The PDK used here is IHP SG13G2 with a modified .lib file: the timing, capacitance and power values were changed, while the .lef, .gds and wire RC files are unchanged. All results below are for the modified .lib, and differ from what the original PDK gives.

==> config.mk <==
export PLATFORM = ihp-sg13g2
export DESIGN_NAME = demux1to4_stream
export DESIGN_NICKNAME = d
export VERILOG_FILES = /design/src/rtl/demux_pkg.sv /design/src/rtl/demux_out_reg.sv /design/src/rtl/demux1to4_stream.sv
export SDC_FILE = /design/constraint.sdc
export NUM_CORES = 1
export LEC_CHECK = 0
export BUFFER_PORTS_ARGS = -buffer_cell sg13g2_buf_4
export CORE_MARGIN = 20
export CORE_UTILIZATION = 55
export CTS_CLUSTER_SIZE = 4
export DETAILED_ROUTE_END_ITERATION = 16
export GPL_TIMING_DRIVEN = 0
export LIB_FILES = /design/modified/sg13g2_stdcell_typ_1p20V_25C.lib
export PLACE_DENSITY = 0.95
export SYNTH_ARGS = -nofsm -noshare
export SYNTH_HDL_FRONTEND = slang
export SYNTH_HIERARCHICAL = 1
export SYNTH_SLANG_ARGS = --single-unit
==> constraint.sdc <==
create_clock -name clk -period 3.83 [get_ports clk]
set_clock_uncertainty 0.15 [all_clocks]
set_input_delay 0.1915 -clock clk [delete_from_list [all_inputs] [get_ports clk]]
set_output_delay 0.1915 -clock clk [all_outputs]
set_load 0.01 [all_outputs]
==> src/rtl/demux_pkg.sv <==
`default_nettype none
// ---------------------------------------------------------------------------
// demux_pkg : shared constants and FSM encoding for demux1to4_stream
// Rev 1.0
// ---------------------------------------------------------------------------
package demux_pkg;

  localparam int NUM_OUT = 4;
  localparam int SEL_W   = 2;

  typedef enum logic [0:0] {
    IDLE = 1'b0,
    BUSY = 1'b1
  } demux_state_t;

endpackage : demux_pkg
`default_nettype wire

==> src/rtl/demux_out_reg.sv <==
`default_nettype none
// ---------------------------------------------------------------------------
// demux_out_reg : one-entry valid/ready output register (data + last)
// Rev 1.0
// ---------------------------------------------------------------------------
module demux_out_reg #(
  parameter int DW = 8
) (
  input  logic          clk,
  input  logic          rst,
  input  logic          i_wr,
  input  logic [DW-1:0] i_data,
  input  logic          i_last,
  input  logic          i_ready,
  output logic          o_valid,
  output logic [DW-1:0] o_data,
  output logic          o_last
);

  logic          r_valid;
  logic [DW-1:0] r_data;
  logic          r_last;

  // A write is only issued when the slot is empty or draining, so it may
  // always overwrite; that is what gives the zero-bubble reload.
  always_ff @(posedge clk or posedge rst) begin
    if (rst) begin
      r_valid <= 1'b0;
      r_data  <= '0;
      r_last  <= 1'b0;
    end else if (i_wr) begin
      r_valid <= 1'b1;
      r_data  <= i_data;
      r_last  <= i_last;
    end else if (i_ready) begin
      r_valid <= 1'b0;
    end
  end

  assign o_valid = r_valid;
  assign o_data  = r_data;
  assign o_last  = r_last;

endmodule : demux_out_reg
`default_nettype wire

==> src/rtl/demux1to4_stream.sv <==
`default_nettype none
// ---------------------------------------------------------------------------
// demux1to4_stream : registered 1-to-4 valid/ready packet demultiplexer
// Optional per-port beat counters on m_cnt when DEMUX_CNT_EN is defined.
// Rev 1.0
// ---------------------------------------------------------------------------
module demux1to4_stream
  import demux_pkg::*;
#(
  parameter int DW    = 8,
  parameter int CNT_W = 16
) (
  input  logic                  clk,
  input  logic                  rst,
  input  logic                  s_valid,
  output logic                  s_ready,
  input  logic [DW-1:0]         s_data,
  input  logic                  s_last,
  input  logic [SEL_W-1:0]      s_sel,
  output logic [NUM_OUT-1:0]    m_valid,
  input  logic [NUM_OUT-1:0]    m_ready,
  output logic [NUM_OUT*DW-1:0] m_data,
  output logic [NUM_OUT-1:0]    m_last
`ifdef DEMUX_CNT_EN
  ,
  output logic [NUM_OUT*CNT_W-1:0] m_cnt
`endif
);

  demux_state_t       r_state;
  demux_state_t       w_state_nxt;
  logic [SEL_W-1:0]   r_lock;
  logic [SEL_W-1:0]   w_dest;
  logic               w_accept;
  logic [NUM_OUT-1:0] w_wr;

  always_ff @(posedge clk or posedge rst) begin
    if (rst) begin
      r_state <= IDLE;
      r_lock  <= '0;
    end else begin
      r_state <= w_state_nxt;
      if (r_state == IDLE && w_accept && !s_last)
        r_lock <= s_sel;
    end
  end

  always_comb begin
    w_state_nxt = r_state;
    case (r_state)
      IDLE:    if (w_accept && !s_last) w_state_nxt = BUSY;
      BUSY:    if (w_accept && s_last)  w_state_nxt = IDLE;
      default: w_state_nxt = IDLE;
    endcase
  end

  // s_sel only steers the first beat; the rest of the packet follows r_lock.
  always_comb begin
    w_dest  = (r_state == BUSY) ? r_lock : s_sel;
    s_ready = !m_valid[w_dest] || m_ready[w_dest];
  end

  assign w_accept = s_valid && s_ready;

  for (genvar i = 0; i < NUM_OUT; i++) begin : g_port
    assign w_wr[i] = w_accept && (w_dest == SEL_W'(i));

    demux_out_reg #(.DW(DW)) u_out_reg (
      .clk     (clk),
      .rst     (rst),
      .i_wr    (w_wr[i]),
      .i_data  (s_data),
      .i_last  (s_last),
      .i_ready (m_ready[i]),
      .o_valid (m_valid[i]),
      .o_data  (m_data[i*DW +: DW]),
      .o_last  (m_last[i])
    );
  end

`ifdef DEMUX_CNT_EN
  for (genvar i = 0; i < NUM_OUT; i++) begin : g_cnt
    logic [CNT_W-1:0] r_cnt;

    always_ff @(posedge clk or posedge rst) begin
      if (rst)
        r_cnt <= '0;
      else if (w_wr[i])
        r_cnt <= r_cnt + 1'b1;
    end

    assign m_cnt[i*CNT_W +: CNT_W] = r_cnt;
  end
`else
  logic w_unused_cnt_w;
  assign w_unused_cnt_w = |CNT_W;
`endif

endmodule : demux1to4_stream
`default_nettype wire

==> ihp-sg13g2_excerpts/config.mk <==
# Excerpt of ihp-sg13g2/config.mk
# A value set with ?= is a default, which the design's own settings replace.
export DONT_USE_CELLS += \
sg13g2_lgcp_1 \
sg13g2_sighold \
sg13g2_slgcp_1 \
sg13g2_dfrbp_2
export MIN_ROUTING_LAYER    ?= Metal2
export MAX_ROUTING_LAYER    ?= Metal5
==> ihp-sg13g2_excerpts/tech.lef <==
# Excerpt of ihp-sg13g2/lef/sg13g2_tech.lef
LAYER Metal1
  TYPE ROUTING ;
  DIRECTION HORIZONTAL ;
  PITCH 0.42 ;
  WIDTH 0.16 ;
END Metal1
LAYER Metal2
  TYPE ROUTING ;
  DIRECTION VERTICAL ;
  PITCH 0.48 ;
  WIDTH 0.20 ;
END Metal2
LAYER Metal3
  TYPE ROUTING ;
  DIRECTION HORIZONTAL ;
  PITCH 0.42 ;
  WIDTH 0.20 ;
END Metal3
LAYER Metal4
  TYPE ROUTING ;
  DIRECTION VERTICAL ;
  PITCH 0.48 ;
  WIDTH 0.20 ;
END Metal4
LAYER Metal5
  TYPE ROUTING ;
  DIRECTION HORIZONTAL ;
  PITCH 0.42 ;
  WIDTH 0.20 ;
END Metal5
# Excerpt of ihp-sg13g2/lef/sg13g2_stdcell.lef
SITE CoreSite
  CLASS CORE ;
  SIZE 0.48 BY 3.78 ;
END CoreSite
==> ihp-sg13g2_excerpts/setRC.tcl <==
# Excerpt of ihp-sg13g2/setRC.tcl
# kohm/um and pF/um, for estimates until the routed wires are extracted.
set_layer_rc -layer Metal2 -resistance 2.53519E-03 -capacitance 1.69121E-04
set_layer_rc -layer Metal3 -resistance 1.54329E-03 -capacitance 1.82832E-04
set_layer_rc -layer Metal4 -resistance 6.31424E-04 -capacitance 1.66454E-04
set_layer_rc -layer Metal5 -resistance 6.84051E-04 -capacitance 8.57431E-05
set_wire_rc -signal -resistance 2.07259E-03 -capacitance 1.73072E-04
set_wire_rc -clock -resistance 2.48603E-03 -capacitance 1.44812E-04
==> ihp-sg13g2_excerpts/modified/cells.lib <==
/* modified .lib: these are not the original PDK's values */
/* An excerpt, not the whole library; the values are the modified ones that the flow read. Cells:
   for some kinds of gate, the type with the most instances after synthesis of run 1. Some cells of
   the worst setup path after synthesis of run 1 are included. Delay tables are given for some arcs
   of that path, cut to the rows and columns near its slews and loads. Of an arc's conditions, only
   those that set its delay on the path are kept. Further tables are examples, with their first few
   index points only. Everything else is left out. */
/* /design/modified/sg13g2_stdcell_typ_1p20V_25C.lib (modified) */
library (sg13g2_stdcell_typ_1p20V_25C) {
  delay_model : table_lookup;
  capacitive_load_unit (1,pf);
  leakage_power_unit : "1pW";
  time_unit : "1ns";
  voltage_unit : "1V";
  nom_voltage : 1.2;
  power_lut_template (POWER_7x7ds1) {
    variable_1 : input_transition_time;
    variable_2 : total_output_net_capacitance;
  }
  lu_table_template (TIMING_DELAY_7x7ds1) {
    variable_1 : input_net_transition;
    variable_2 : total_output_net_capacitance;
  }
  power_lut_template (passive_POWER_7x1ds1) {
    variable_1 : input_transition_time;
  }
  cell (sg13g2_a21o_1) {
    area : 12.7008;
    cell_leakage_power : 96.5606;
    pin (X) {
      direction : "output";
      function : "((A1*A2)+B1)";
      max_capacitance : 0.3;
      timing () {
        related_pin : "A1";
        timing_sense : positive_unate;
        timing_type : combinational;
        cell_rise (TIMING_DELAY_7x7ds1) {
          index_1 ("0.0186, 0.0966, 0.174");
          index_2 ("0.001, 0.0234");
          values ( \
            "0.119538, 0.224161", \
            "0.172632, 0.277439", \
            "0.210259, 0.316729" \
          );
        }
      }
    }
    pin (A1) {
      direction : "input";
      capacitance : 0.00350568;
    }
    pin (A2) {
      direction : "input";
      capacitance : 0.00362147;
    }
    pin (B1) {
      direction : "input";
      capacitance : 0.0033948;
    }
  }
  cell (sg13g2_and4_2) {
    area : 16.3296;
    cell_leakage_power : 250.44;
    pin (X) {
      direction : "output";
      function : "(A*B*C*D)";
      max_capacitance : 0.6;
      timing () {
        related_pin : "A";
        timing_sense : positive_unate;
        timing_type : combinational;
        cell_rise (TIMING_DELAY_7x7ds1) {
          index_1 ("0.0186, 0.0966");
          index_2 ("0.001, 0.0468");
          values ( \
            "0.261777, 0.44487", \
            "0.320576, 0.50407" \
          );
        }
      }
    }
    pin (A) {
      direction : "input";
      capacitance : 0.00263477;
    }
    pin (B) {
      direction : "input";
      capacitance : 0.00276676;
    }
    pin (C) {
      direction : "input";
      capacitance : 0.00276433;
    }
    pin (D) {
      direction : "input";
      capacitance : 0.00277178;
    }
  }
  cell (sg13g2_buf_16) {
    area : 45.36;
    cell_leakage_power : 872.796;
    pin (X) {
      direction : "output";
      function : "A";
      max_capacitance : 4.8;
      timing () {
        related_pin : "A";
        timing_sense : positive_unate;
        timing_type : combinational;
        cell_rise (TIMING_DELAY_7x7ds1) {
          index_1 ("0.174, 0.3294, 0.6408");
          index_2 ("0.001, 0.3744");
          values ( \
            "0.177039, 0.292812", \
            "0.230298, 0.352457", \
            "0.303495, 0.441005" \
          );
        }
      }
      internal_power () {
        related_pin : "A";
        rise_power (POWER_7x7ds1) {
          index_1 ("0.0186, 0.0966, 0.174");
          index_2 ("0.001, 0.3744");
          values ( \
            "0.105476, 0.117378", \
            "0.103818, 0.112078", \
            "0.105507, 0.110268" \
          );
        }
      }
    }
    pin (A) {
      direction : "input";
      capacitance : 0.0254044;
    }
  }
  cell (sg13g2_dfrbpq_1) {
    area : 48.9888;
    cell_leakage_power : 306.31;
    pin (Q) {
      direction : "output";
      function : "IQ";
      max_capacitance : 0.3;
      timing () {
        related_pin : "CLK";
        timing_sense : non_unate;
        timing_type : rising_edge;
        cell_rise (TIMING_DELAY_7x7ds1) {
          index_1 ("0.0186, 0.0966");
          index_2 ("0.001, 0.0234, 0.039");
          values ( \
            "0.250099, 0.35449, 0.423795", \
            "0.310213, 0.415523, 0.485014" \
          );
        }
      }
    }
    pin (CLK) {
      direction : "input";
      capacitance : 0.0034344;
      internal_power () {
        rise_power (passive_POWER_7x1ds1) {
          index_1 ("0.0186, 0.0966");
          values ( \
            "0.0157969, 0.0152445" \
          );
        }
      }
    }
    pin (D) {
      direction : "input";
      capacitance : 0.00176033;
    }
    pin (RESET_B) {
      direction : "input";
      capacitance : 0.00630746;
    }
    ff (IQ,IQN) {
      clear : "RESET_B'";
      clocked_on : "CLK";
      next_state : "D";
    }
  }
  cell (sg13g2_inv_1) {
    area : 5.4432;
    cell_leakage_power : 44.7323;
    pin (Y) {
      direction : "output";
      function : "!(A)";
      max_capacitance : 0.3;
      timing () {
        related_pin : "A";
        timing_sense : negative_unate;
        timing_type : combinational;
        cell_rise (TIMING_DELAY_7x7ds1) {
          index_1 ("0.0186, 0.0966");
          index_2 ("0.001, 0.0234");
          values ( \
            "0.0234438, 0.0967825", \
            "0.0454101, 0.145212" \
          );
        }
      }
    }
    pin (A) {
      direction : "input";
      capacitance : 0.00395708;
    }
  }
  cell (sg13g2_mux2_1) {
    area : 18.144;
    cell_leakage_power : 288.217;
    pin (X) {
      direction : "output";
      function : "(!S*A0)+(S*A1)";
      max_capacitance : 0.3;
      timing () {
        related_pin : "S";
        timing_sense : negative_unate;
        timing_type : combinational;
        when : "(A0 * !A1)";
        cell_fall (TIMING_DELAY_7x7ds1) {
          index_1 ("0.0186, 0.0966");
          index_2 ("0.001, 0.0234");
          values ( \
            "0.15524, 0.229246", \
            "0.192631, 0.266557" \
          );
        }
      }
      internal_power () {
        related_pin : "S";
        rise_power (POWER_7x7ds1) {
          index_1 ("0.0186, 0.0966");
          index_2 ("0.001, 0.0234");
          values ( \
            "0.0155213, 0.0161721", \
            "0.0153651, 0.0159829" \
          );
        }
      }
    }
    pin (A0) {
      direction : "input";
      capacitance : 0.00336447;
    }
    pin (A1) {
      direction : "input";
      capacitance : 0.00349038;
    }
    pin (S) {
      direction : "input";
      capacitance : 0.00611088;
    }
  }
  cell (sg13g2_mux2_2) {
    area : 19.9584;
    pin (X) {
      direction : "output";
      function : "(!S*A0)+(S*A1)";
      max_capacitance : 0.6;
      timing () {
        related_pin : "S";
        timing_sense : negative_unate;
        timing_type : combinational;
        when : "(A0 * !A1)";
        cell_rise (TIMING_DELAY_7x7ds1) {
          index_1 ("0.0186, 0.0966");
          index_2 ("0.001, 0.0468");
          values ( \
            "0.142906, 0.22992", \
            "0.180358, 0.267441" \
          );
        }
        cell_fall (TIMING_DELAY_7x7ds1) {
          index_1 ("0.0186, 0.0966, 0.174, 0.3294");
          index_2 ("0.001, 0.0468, 0.078");
          values ( \
            "0.179155, 0.26718, 0.309781", \
            "0.216515, 0.304823, 0.347203", \
            "0.240379, 0.328469, 0.371037", \
            "0.274698, 0.362739, 0.405093" \
          );
        }
      }
    }
    pin (A0) {
      direction : "input";
      capacitance : 0.00335422;
    }
    pin (A1) {
      direction : "input";
      capacitance : 0.00347908;
    }
    pin (S) {
      direction : "input";
      capacitance : 0.00610104;
    }
  }
  cell (sg13g2_nand2_1) {
    area : 7.2576;
    pin (Y) {
      direction : "output";
      function : "!(A*B)";
      max_capacitance : 0.3;
      timing () {
        related_pin : "A";
        timing_sense : negative_unate;
        timing_type : combinational;
        cell_fall (TIMING_DELAY_7x7ds1) {
          index_1 ("0.0186, 0.0966, 0.174");
          index_2 ("0.001, 0.0234");
          values ( \
            "0.044018, 0.181247", \
            "0.0772796, 0.241775", \
            "0.0960281, 0.293749" \
          );
        }
      }
    }
    pin (A) {
      direction : "input";
      capacitance : 0.00294365;
    }
    pin (B) {
      direction : "input";
      capacitance : 0.00303768;
    }
  }
  cell (sg13g2_nand2b_1) {
    area : 9.072;
    cell_leakage_power : 123.473;
    pin (Y) {
      direction : "output";
      function : "!(!A_N*B)";
      max_capacitance : 0.3;
    }
    pin (A_N) {
      direction : "input";
      capacitance : 0.00228702;
    }
    pin (B) {
      direction : "input";
      capacitance : 0.00308588;
    }
  }
  cell (sg13g2_nor3_1) {
    area : 9.072;
    cell_leakage_power : 62.7555;
    pin (Y) {
      direction : "output";
      function : "!(A+B+C)";
      max_capacitance : 0.3;
      timing () {
        related_pin : "C";
        timing_sense : negative_unate;
        timing_type : combinational;
        cell_rise (TIMING_DELAY_7x7ds1) {
          index_1 ("0.0186, 0.0966");
          index_2 ("0.0234, 0.039");
          values ( \
            "0.345469, 0.529898", \
            "0.385182, 0.570335" \
          );
        }
      }
    }
    pin (A) {
      direction : "input";
      capacitance : 0.00424548;
    }
    pin (B) {
      direction : "input";
      capacitance : 0.00426139;
    }
    pin (C) {
      direction : "input";
      capacitance : 0.00408725;
    }
  }
}
# results with the modified .lib
=== Use of the excerpt's cells after synthesis of run 1 ===
{| class="wikitable"
|+ Instances and area
! cell type !! number !! area (um2)
|-
| dfrbpq_1 || 43 || 2106.5
|-
| mux2_1 || 37 || 671.3
|-
| inv_1 || 12 || 65.3
|-
| a21o_1 || 5 || 63.5
|-
| buf_16 || 4 || 181.4
|-
| mux2_2 || 4 || 79.8
|-
| nand2b_1 || 4 || 36.3
|-
| nor3_1 || 3 || 27.2
|-
| and4_2 || 1 || 16.3
|-
| nand2_1 || 1 || 7.3
|-
| other types (7) || 8 || 112.5
|-
| total || 122 || 3367.5
|}

=== Cell delays on the worst setup path before layout of run 1 ===
OpenSTA, ideal clock, no wires.

* Kind: register to register
* Clock arrival at the launching flip-flop: 0.0000 ns

{| class="wikitable"
|+ Arcs
! cell type !! timing arc !! edge in and out !! input transition (ns) !! load capacitance (pF) !! arc delay (ns)
|-
| dfrbpq_1 || CLK to Q || rise to rise || 0.0000 || 0.0203 || 0.3256
|-
| mux2_2 || S to X || rise to fall || 0.1460 || 0.0310 || 0.2896
|-
| mux2_2 || S to X || fall to rise || 0.0879 || 0.0060 || 0.1856
|-
| nand2_1 || A to Y || rise to fall || 0.0411 || 0.0080 || 0.0987
|-
| nor3_1 || C to Y || fall to rise || 0.0879 || 0.0258 || 0.4096
|-
| buf_16 || A to X || rise to rise || 0.4766 || 0.0590 || 0.2850
|-
| mux2_1 || S to X || rise to fall || 0.0717 || 0.0018 || 0.1832
|}

* Arrival time: 1.7772 ns
* Data required time: 3.4818 ns
* Setup slack: 1.7046 ns

# results with the modified .lib
==> results of run 1 <==
cell usage after synthesis:
cell,instances
dfrbpq_1,43
nand3_1,2
inv_1,12
a21oi_1,1
nand2_2,1
mux2_1,37
nand2b_1,4
nor3_1,3
mux2_2,4
nand2_1,1
and4_1,1
and3_1,1
nor2b_1,1
a21o_1,5
buf_16,4
and4_2,1
mux4_1,1
cells in the final DEF (no fill, tap or decap):
master	instances
and4_2	1
and4_1	1
dfrbpq_1	43
nand2b_1	4
nand2_1	1
buf_16	4
mux2_1	37
buf_1	13
and3_1	1
inv_1	12
nor3_1	3
mux2_2	4
mux4_1	1
dlygate4sd3_1	15
nor2b_1	1
a21o_1	5
nand3_1	2
a21oi_1	1
nand2_2	1
buf_4	67
per-stage QoR:
step                      worst slack [ns]  hold WS (ns)  cell area [sq um]  util (%)  power, uW
after floorplan                      1.705        0.2109               3368         -       1846
after CTS                           0.9590       0.05792               4679     83.79       2565
after global placement               1.615        0.3138               4209     75.37       2259
after global routing                0.7919       0.04830               4679     83.79       2642
after detailed placement            0.9846        0.3245               4267     76.41       2302
final                               0.9036       0.06757               4679     83.79       2561
routing by layer:
| layer | vias up | wire, microns | GRT usage [%] |
|---|---|---|---|
| Metal1 | 648 | - | - |
| Metal2 | 636 | 4322 | 20.58 |
| Metal5 | - | 0 | 0 |
| Metal3 | 24 | 3060 | 11.15 |
| Metal4 | 0 | 99 | 0 |
cell families (layout without fill, tap and decap cells):
logic type | Yosys count | after routing
buffers and inverters | 16 | 111
DFF | 43 | 43
muxes | 42 | 42
and+or+nand+nor | 15 | 15
AOI/OAI and AO/OA | 6 | 6
registers in the layout (all words and copies together), names as in the netlist:
register	count
g_port.u_out_reg/o_data	32
g_port.u_out_reg/o_last	4
g_port.u_out_reg/o_valid	4
r_lock	2
r_state	1
path summary, 6_finish.rpt:
| check | startpoint | to | slack (ns) | cells past startpoint |
|---|---|---|---|---|
| max in group asynchronous | rst | g_port[3].u_out_reg/o_data[0]$_DFFE_PP0P_ | 2.76 | 3 |
| worst max register to register | r_state$_DFF_PP0_ | g_port[0].u_out_reg/o_data[1]$_DFFE_PP0P_ | 0.90 | 7 |
| min in group clk | s_sel[0] | r_lock[0]$_DFFE_PP0P_ | 0.26 | 4 |
| worst max-delay path | r_state$_DFF_PP0_ | g_port[0].u_out_reg/o_data[1]$_DFFE_PP0P_ | 0.90 | 7 |
| worst min-delay path | rst | g_port[1].u_out_reg/o_valid$_DFFE_PP0P_ | 0.07 | 2 |
| worst min register to register | g_port[2].u_out_reg/o_data[1]$_DFFE_PP0P_ | g_port[2].u_out_reg/o_data[1]$_DFFE_PP0P_ | 0.36 | 1 |
layout make-up:
type / count / area (sq um) / share of cell area, %
Buffer: 4 / 181.4 / 3.877
Multi-Input combinational cell: 63 / 1014 / 21.68
Inverter: 12 / 65.32 / 1.396
Clock buffer: 14 / 166.9 / 3.567
Timing Repair Buffer: 81 / 1145 / 24.47
Sequential cell: 43 / 2107 / 45.02
timing repair:
action	in CTS	in global routing
setup endpoints to repair	0	0
setup buffers	0	0
endpoints found under the hold margin	42	0
hold buffers	15	0
worst reg2reg max path: cells and delay by family, from the launching register on:
family | cells | stage delay (ns)
buffers and inverters | 2 | 0.72
flip-flops | 1 | 0.41
multiplexers | 3 | 0.81
AND/OR/NAND/NOR | 2 | 0.66
power by group through the flow:
stage / Clock (uW) / Combinational [uW] / Sequential, uW
5_1_grt: 288 / 936 / 1420
6_report: 265 / 892 / 1400
2_1_floorplan: 0 / 427 / 1420
4_1_cts: 265 / 899 / 1400
3_3_place_gp: 0 / 852 / 1410
3_5_place_dp: 0 / 887 / 1420
==> metrics.txt, run 1 <==
status complete, no violations; die span in x between 100 and 150 microns; register bit total from synthesis 43; # fillers around 180; I/O pin cnt just under 60; area grow syn2layout 38.95%; Crit. End Element flop; DRT Pass-1 Iters 4; worst path required time approximately 4 ns; Top delay family on crit path multiplexers; Startpoint Class flop; Post-Syn Instances 122; area of the core 0.005585 sq mm; Seq/Total Area, Yosys 62.55%; GRT overflow 0; largest family of logic cells by synthesized area multiplexers; Mapped Nets 140; Total GRT Usage 7.629%; max-fanout violation count 0; Die Area between 0.01 and 0.015 sq mm; # DRC 0; pin count of the biggest net entering global routing 9; share of cells above drive strength 1 35.48%; setup violators final 0; first-pass GRT wire length around 11000 microns; Critical Path Fanout Max 8; post-synthesis simple-gate area fraction approximately 4.5%; Mean Syn Cell Area 27.60 sq um; Post-DRT Antenna Nets 0; CTS-repair resized insts 0; drt wl/cell 34.48 microns; CTS Buf Count 9; Worst Path Arrival 3.00 ns; slew at the pin closest to its max-slew limit 0.5787 ns; Yosys warning count 7; H-tree Lvls 3; drt total wl 7482 microns; area fraction in compound gates after synthesis about 2.2%; Clock Power Share 10.3%; max_slew headroom 76.92%; sw power around 470 uW; Final Hold Viols 0; Synth area leader dfrbpq_1; Max Slew Vio Count 0; clk root buf buf_4; Leak 0.08945 uW; CP max stage delay 0.52 ns; post-placement cell count ~190; initial antenna violation count 0; # diodes 0; clock sinks 43; Synth top area share 62.55%; CTS tree done; largest cells by area after synthesis dfrbpq_1, mux2_1, buf_16; area of the mapped netlist 0.003368 sq mm; clk buf depth 2; highest clock rate between 300 and 400 MHz; Final HPWL DP about 5500 microns; Power per Cell Area 547.2 mW/mm^2; nets 232; I/O Buffers 58; mux share of post-synthesis cell area 23.44%; vias 1308; Die Span Y 118.3 microns; cell-internal power 2091 uW; Clk Latency, worst-skew pair roughly 0.40 ns; Max IR drop VDD 4.805 mV; global placement routability congestion 0.5448; DRC marker count from the first detailed-route iteration ~80; CP max-delay cell nor3_1; power share of the sequential group a little over half; Post-Layout Cell Count about 220; crit path kind flop to flop; Starting Density 60.30%; Period minus WS final a little under 3 ns; sum of negative setup slack 0 ns; RSZ-0062 raised after global routing false; Switching Share 18.35%; Well-Tap Cells 0; Max Cap Viol 0; Vias/cell 6.028; CP cell instances mux2_2, mux2_2, nand2_1, nor3_1, buf_16, buf_1, mux2_1; Clock transition at path regs about 0.08 ns; Tcrit/Tclk final 76.41%; post-synthesis xor/xnor area fraction 0%; logic gate share of total power 34.9%; CP most frequent cell mux2_2; Unique masters post-synth 17; hold crit path type input pin to asynchronous set/reset pin; CP Buf/Inv Count 2; num rows 19; vias in the first global route between 1000 and 1500
No activity file was read; power rests on OpenSTA's default activity.
==> inputs of run 2 (changes only) <==
--- a/config.mk
+++ b/config.mk
@@ -5,14 +5,15 @@
 export SDC_FILE = /design/constraint.sdc
 export NUM_CORES = 1
 export LEC_CHECK = 0
+export ABC_AREA = 1
 export BUFFER_PORTS_ARGS = -buffer_cell sg13g2_buf_4
 export CORE_MARGIN = 20
-export CORE_UTILIZATION = 55
+export CORE_UTILIZATION = 52
 export CTS_CLUSTER_SIZE = 4
 export DETAILED_ROUTE_END_ITERATION = 16
 export GPL_TIMING_DRIVEN = 0
 export LIB_FILES = /design/modified/sg13g2_stdcell_typ_1p20V_25C.lib
-export PLACE_DENSITY = 0.95
+export PLACE_DENSITY = 0.9
 export SYNTH_ARGS = -nofsm -noshare
 export SYNTH_HDL_FRONTEND = slang
 export SYNTH_HIERARCHICAL = 1
==> constraint.sdc (replaced) <==
create_clock -name clk -period 3 [get_ports clk]
set_clock_uncertainty 0.15 [all_clocks]
set_input_delay 0.15 -clock clk [delete_from_list [all_inputs] [get_ports clk]]
set_output_delay 0.15 -clock clk [all_outputs]
set_load 0.01 [all_outputs]
# results with the modified .lib
==> metrics.txt, run 2 <==
sw power 722.6 uW; Max Cap Viol 0; drt total wl 8933 microns; logic gate share of total power 33.4%; max FFs per register 32; worst path required time ~3.1 ns; power share of the sequential group 55.7%; Post-Syn Instances 223; drt wl/cell 26.91 microns; Vias/cell 5.705; worst slack, placed -0.1205 ns; share of cells above drive strength 1 approximately 30%; Max IR drop VDD 4.205 mV; I/O Buffers 58; clock sinks 43; largest cells by area after synthesis dfrbpq_1, nand2_1, nand2_2; Period minus WS final roughly 2.9 ns; CP max stage delay 0.40 ns; top_reg_cell synth dfrbpq_1; # DRC 0; GRT overflow 0; Worst Path Arrival 2.96 ns; Critical Path Fanout Max 8; num rows 21; area grow syn2layout 43.37%; Power per Cell Area 625.2 mW/mm^2; nets about 350; crit path kind flop to flop; Post-Layout Cell Count around 330; Switching Share 23.02%; Unique masters post-synth 13; H-tree Lvls 3; Die Area 0.01490 sq mm; DRC marker count from the first detailed-route iteration 116; Commonest cells post-synth nand2_1, dfrbpq_1, inv_1, nand2_2, nand3_1; highest-count cells in the layout ignoring fill and taps nand2_1, buf_4, dfrbpq_1; Die Span Y 122.1 microns; area of the core 0.006477 sq mm; # fillers roughly 260; vias 1894; initial antenna violation count 0; Final Hold Viols 1; Clock Power Share 10.8%; die span in x 122.1 microns; global placement routability congestion 0.5029; failing checks negative hold slack; most common cell in the synthesized netlist nand2_1; CP max-delay cell dfrbpq_2; register bit total from synthesis 43; Total GRT Usage 7.971%; CTS Buf Count 9; max_slew headroom ~83%; max-fanout violation count 0; Leak 0.1213 uW; # diodes 0; setup violators final 0; I/O pin cnt 59; Final HPWL DP 5890 microns; Clock transition at path regs ~0.08 ns; Crit. End Element flop; Synth top area share 60.16%; vias in the first global route 1833; final worst setup slack 0.1065 ns; cell-internal power about 2400 uW; clk buf depth 2; sum of negative setup slack 0 ns; CP cell instances o21ai_1, nand3_1, nand2_1, nor2_2, nand2_2, nand2_2, nor3_2, buf_8, inv_8, buf_2, nand2_1, nand2_1; clk root buf buf_4; Well-Tap Cells 0; Yosys warning count 7; Mean Syn Cell Area 15.70 sq um; slew at the pin closest to its max-slew limit 0.4300 ns; hold crit path type input pin to asynchronous set/reset pin; Seq/Total Area, Yosys about three fifths; RSZ-0062 raised after global routing true; Post-DRT Antenna Nets 0; Clk Latency, worst-skew pair approximately 0.40 ns; post-placement cell count 293; Max Slew Vio Count 0; CTS tree done; area of the mapped netlist around 0.0035 sq mm; CP most frequent cell nand2_1; first-pass GRT wire length 12660 microns; Tcrit/Tclk final between 90% and 100%; commonest non-fill, non-tap cell in the layout nand2_1; Mapped Nets ~240; Starting Density 54.06%; highest clock rate 345.6 MHz; status finished, violations left; DRT Pass-1 Iters 4; pin count of the biggest net entering global routing 9; Fin Hold WS -0.003125 ns; Synth area leader dfrbpq_1; Startpoint Class flop
## run 2: cell families after synthesis
logic type,synth area share [%]
AO/OA/AOI/OAI,0.2591
buffers and inverters,4.870
flip-flops,60.16
AND/OR/NAND/NOR,34.72
## run 2: what timing repair did
item,CTS,global route
setup buffers,1,8
hold endpoints to repair,43,0
gates cloned,0,0
pin swaps,0,3
hold buffers,16,0
setup endpoints to repair,32,35
gates resized for setup,5,16
## run 2: critical path, delay by kind of cell (launching register included)
kind	cells	cell delay, ns
simple gates	8	1.34
compound gates	1	0.35
flops	1	0.40
buf+inv	3	0.46
## run 2: power by group through the flow
stage	clock, uW	combinational, uW	sequential, uW
2_1_floorplan	0	390	1770
3_3_place_gp	0	914	1760
3_5_place_dp	0	941	1760
6_report	340	1050	1750
4_1_cts	337	969	1740
5_1_grt	365	1130	1760
## run 2: metrics by stage
step           util, %  hold WS (ns)  total power [uW]  area (sq um)
3_3_place_gp     67.06        0.3042              2671          4344
5_1_grt          77.51      -0.01123              3257          5020
4_1_cts          75.35     0.0009185              3048          4881
3_5_place_dp     68.40        0.3086              2703          4431
2_1_floorplan        -        0.1624              2161          3502
6_report         77.51     -0.003125              3139          5020
## run 2: layout make-up
| cell class | instances | area (sq um) | share of cell area, % |
|---|---|---|---|
| inverter | 21 | 170.6 | 3.397 |
| clock buffer | 14 | 166.9 | 3.325 |
| multi-input combinational | 159 | 1254 | 24.97 |
| timing repair buffer | 95 | 1321 | 26.31 |
| sequential | 43 | 2108 | 41.99 |
## run 2: routing by layer
layer   up-vias  global-route usage [%]  wire [microns]  part of all wire [%]
Metal4        0                  0.2932             705                   7.9
Metal1      925                       -               -                     -
Metal5        -                       0               0                     0
Metal3       85                   10.62            3468                    39
Metal2      884                   22.51            4759                    53
## run 2: worst paths after layout
kind / start / end / slack (ns) / cells past startpoint
setup / recovery: r_state$_DFF_PP0_ / g_port[3].u_out_reg/o_data[0]$_DFFE_PP0P_ / 0.11 / 12
hold / removal: rst / g_port[1].u_out_reg/o_valid$_DFFE_PP0P_ / -0.003 / 2
setup reg to reg: r_state$_DFF_PP0_ / g_port[3].u_out_reg/o_data[0]$_DFFE_PP0P_ / 0.11 / 12
hold reg to reg: g_port[1].u_out_reg/o_data[6]$_DFFE_PP0P_ / g_port[1].u_out_reg/o_data[6]$_DFFE_PP0P_ / 0.37 / 2
max in group asynchronous: rst / g_port[3].u_out_reg/o_data[7]$_DFFE_PP0P_ / 2.06 / 3
min in group clk: s_sel[0] / g_port[1].u_out_reg/o_data[5]$_DFFE_PP0P_ / 0.32 / 7
==> inputs of run 3 (changes only) <==
--- a/config.mk
+++ b/config.mk
@@ -5,15 +5,14 @@
 export SDC_FILE = /design/constraint.sdc
 export NUM_CORES = 1
 export LEC_CHECK = 0
-export ABC_AREA = 1
 export BUFFER_PORTS_ARGS = -buffer_cell sg13g2_buf_4
 export CORE_MARGIN = 20
-export CORE_UTILIZATION = 52
+export CORE_UTILIZATION = 51
 export CTS_CLUSTER_SIZE = 4
 export DETAILED_ROUTE_END_ITERATION = 16
 export GPL_TIMING_DRIVEN = 0
 export LIB_FILES = /design/modified/sg13g2_stdcell_typ_1p20V_25C.lib
-export PLACE_DENSITY = 0.9
+export PLACE_DENSITY = 0.89
 export SYNTH_ARGS = -nofsm -noshare
 export SYNTH_HDL_FRONTEND = slang
 export SYNTH_HIERARCHICAL = 1
# results with the modified .lib
==> metrics.txt, run 3 (synthesis gave the netlist of run 1 again) <==
commonest non-fill, non-tap cell in the layout buf_4; Period minus WS final 2.752 ns; Die Span Y 121.3 microns; Max Slew Vio Count 0; Crit. End Element flop; Max IR drop VDD 6.163 mV; drt wl/cell around 32 microns; num rows 20; Tcrit/Tclk final 91.74%; setup violators final 0; highest-count cells in the layout ignoring fill and taps buf_4, dfrbpq_1, mux2_1; # DRC 0; drt total wl 6909 microns; Well-Tap Cells 0; Post-DRT Antenna Nets 0; clk root buf buf_4; Final Hold Viols 0; clk buf depth 2; # diodes 0; vias in the first global route 1390; vias around 1200; die span in x 121.3 microns; crit path kind flop to flop; Max Cap Viol 0; share of cells above drive strength 1 between 30% and 40%; initial antenna violation count 0; CTS Buf Count 9; Starting Density 55.24%; hold crit path type input pin to flop; Clk Latency, worst-skew pair ~0.4 ns; RSZ-0062 raised after global routing false; Total GRT Usage 6.870%; pin count of the biggest net entering global routing 9; Leak 0.1231 uW; H-tree Lvls 3; clock sinks 43; DRT Pass-1 Iters 4; Startpoint Class flop; Final HPWL DP between 5000 and 6000 microns; highest clock rate 363.3 MHz; I/O Buffers 58; max FFs per register 32; cell-internal power ~2700 uW; sw power 578.9 uW; worst path required time 3.07 ns; max-fanout violation count 0; CTS tree done; Clock Power Share between 10 and 15%; GRT overflow 0; Power per Cell Area roughly 690 mW/mm^2; power share of the sequential group 55.1%; status complete, no violations; max_slew headroom 80.20%; Fin Hold WS 0.2207 ns; nets 233; Critical Path Fanout Max 8; DRC marker count from the first detailed-route iteration 68; Clock transition at path regs ~0.080 ns; Die Area 0.01470 sq mm; I/O pin cnt 59; CTS-repair resized insts 0; Switching Share 17.83%; slew at the pin closest to its max-slew limit 0.4964 ns; area grow syn2layout 39.44%; Vias/cell around 5.7; first-pass GRT wire length 10400 microns; sum of negative setup slack 0 ns; area of the core 0.006096 sq mm; logic gate share of total power approximately a third; global placement routability congestion 0.5549; Worst Path Arrival 2.83 ns
## run 3: changes by cell type in the layout (fill, tap and decap cells not counted), moves of 5 or more
cell	delta
nand2_2	-9
buf_2	-5
nand2_1	-132
mux2_1	+37
nand3_1	-5
a21o_1	+5
## run 3: power groups by stage
stage | Clock, uW | Sequential, uW | Combinational, uW
5_1_grt | 360 | 1810 | 1190
3_5_place_dp | 0 | 1810 | 1120
6_report | 332 | 1790 | 1130
4_1_cts | 337 | 1790 | 1140
3_3_place_gp | 0 | 1800 | 1080
2_1_floorplan | 0 | 1810 | 545
## run 3: path summary, 6_finish.rpt
path / from / endpoint / slack [ns] / cells after the start
max: r_state$_DFF_PP0_ / g_port[0].u_out_reg/o_data[1]$_DFFE_PP0P_ / 0.25 / 7
min: s_sel[0] / r_lock[0]$_DFFE_PP0P_ / 0.22 / 4
max reg2reg: r_state$_DFF_PP0_ / g_port[0].u_out_reg/o_data[1]$_DFFE_PP0P_ / 0.25 / 7
min reg2reg: g_port[1].u_out_reg/o_data[4]$_DFFE_PP0P_ / g_port[1].u_out_reg/o_data[4]$_DFFE_PP0P_ / 0.35 / 1
max in group asynchronous: rst / g_port[3].u_out_reg/o_data[7]$_DFFE_PP0P_ / 1.43 / 4
min in group asynchronous: rst / g_port[1].u_out_reg/o_last$_DFFE_PP0P_ / 0.62 / 3
## run 3: critical path, stage by stage, from the launching register on
cell and delay, ns:
dfrbpq_1 0.42, mux2_2 0.32, mux2_2 0.20, nand2_1 0.12, nor3_1 0.42, buf_16 0.27, buf_1 0.39, mux2_1 0.29
## run 3: timing repair
item | 4_1_cts | 5_1_grt
endpoints found under the hold margin | 46 | 0
hold buffers | 16 | 0
setup buffers | 0 | 0
## run 3: metal layers
metal	GRT usage, %	routed length [microns]	vias to the layer above
Metal3	10.32	3040	13
Metal4	0	66	0
Metal2	18.13	3802	583
Metal1	-	-	652
Metal5	0	0	-
## run 3: final cells by class
type	instances	area, sq um
Sequential cell	43	2107
Fill cell	224	1401
Timing Repair Buffer	82	1161
Multi-Input combinational cell	63	1014
Buffer	4	181.4
Clock buffer	14	166.9
Inverter	12	65.32
## run 3: metrics by stage
step | area, sq um | std cells | power, uW | worst slack [ns] | utilization (%)
floorplan | 3368 | 122 | 2357 | 0.8746 | -
global placement | 4209 | 180 | 2884 | 0.7938 | 69.05
detailed placement | 4267 | 188 | 2929 | 0.2691 | 70.00
CTS | 4696 | 218 | 3267 | 0.2420 | 77.02
global route | 4696 | 218 | 3356 | 0.1045 | 77.02
finish | 4696 | 218 | 3248 | 0.2477 | 77.02
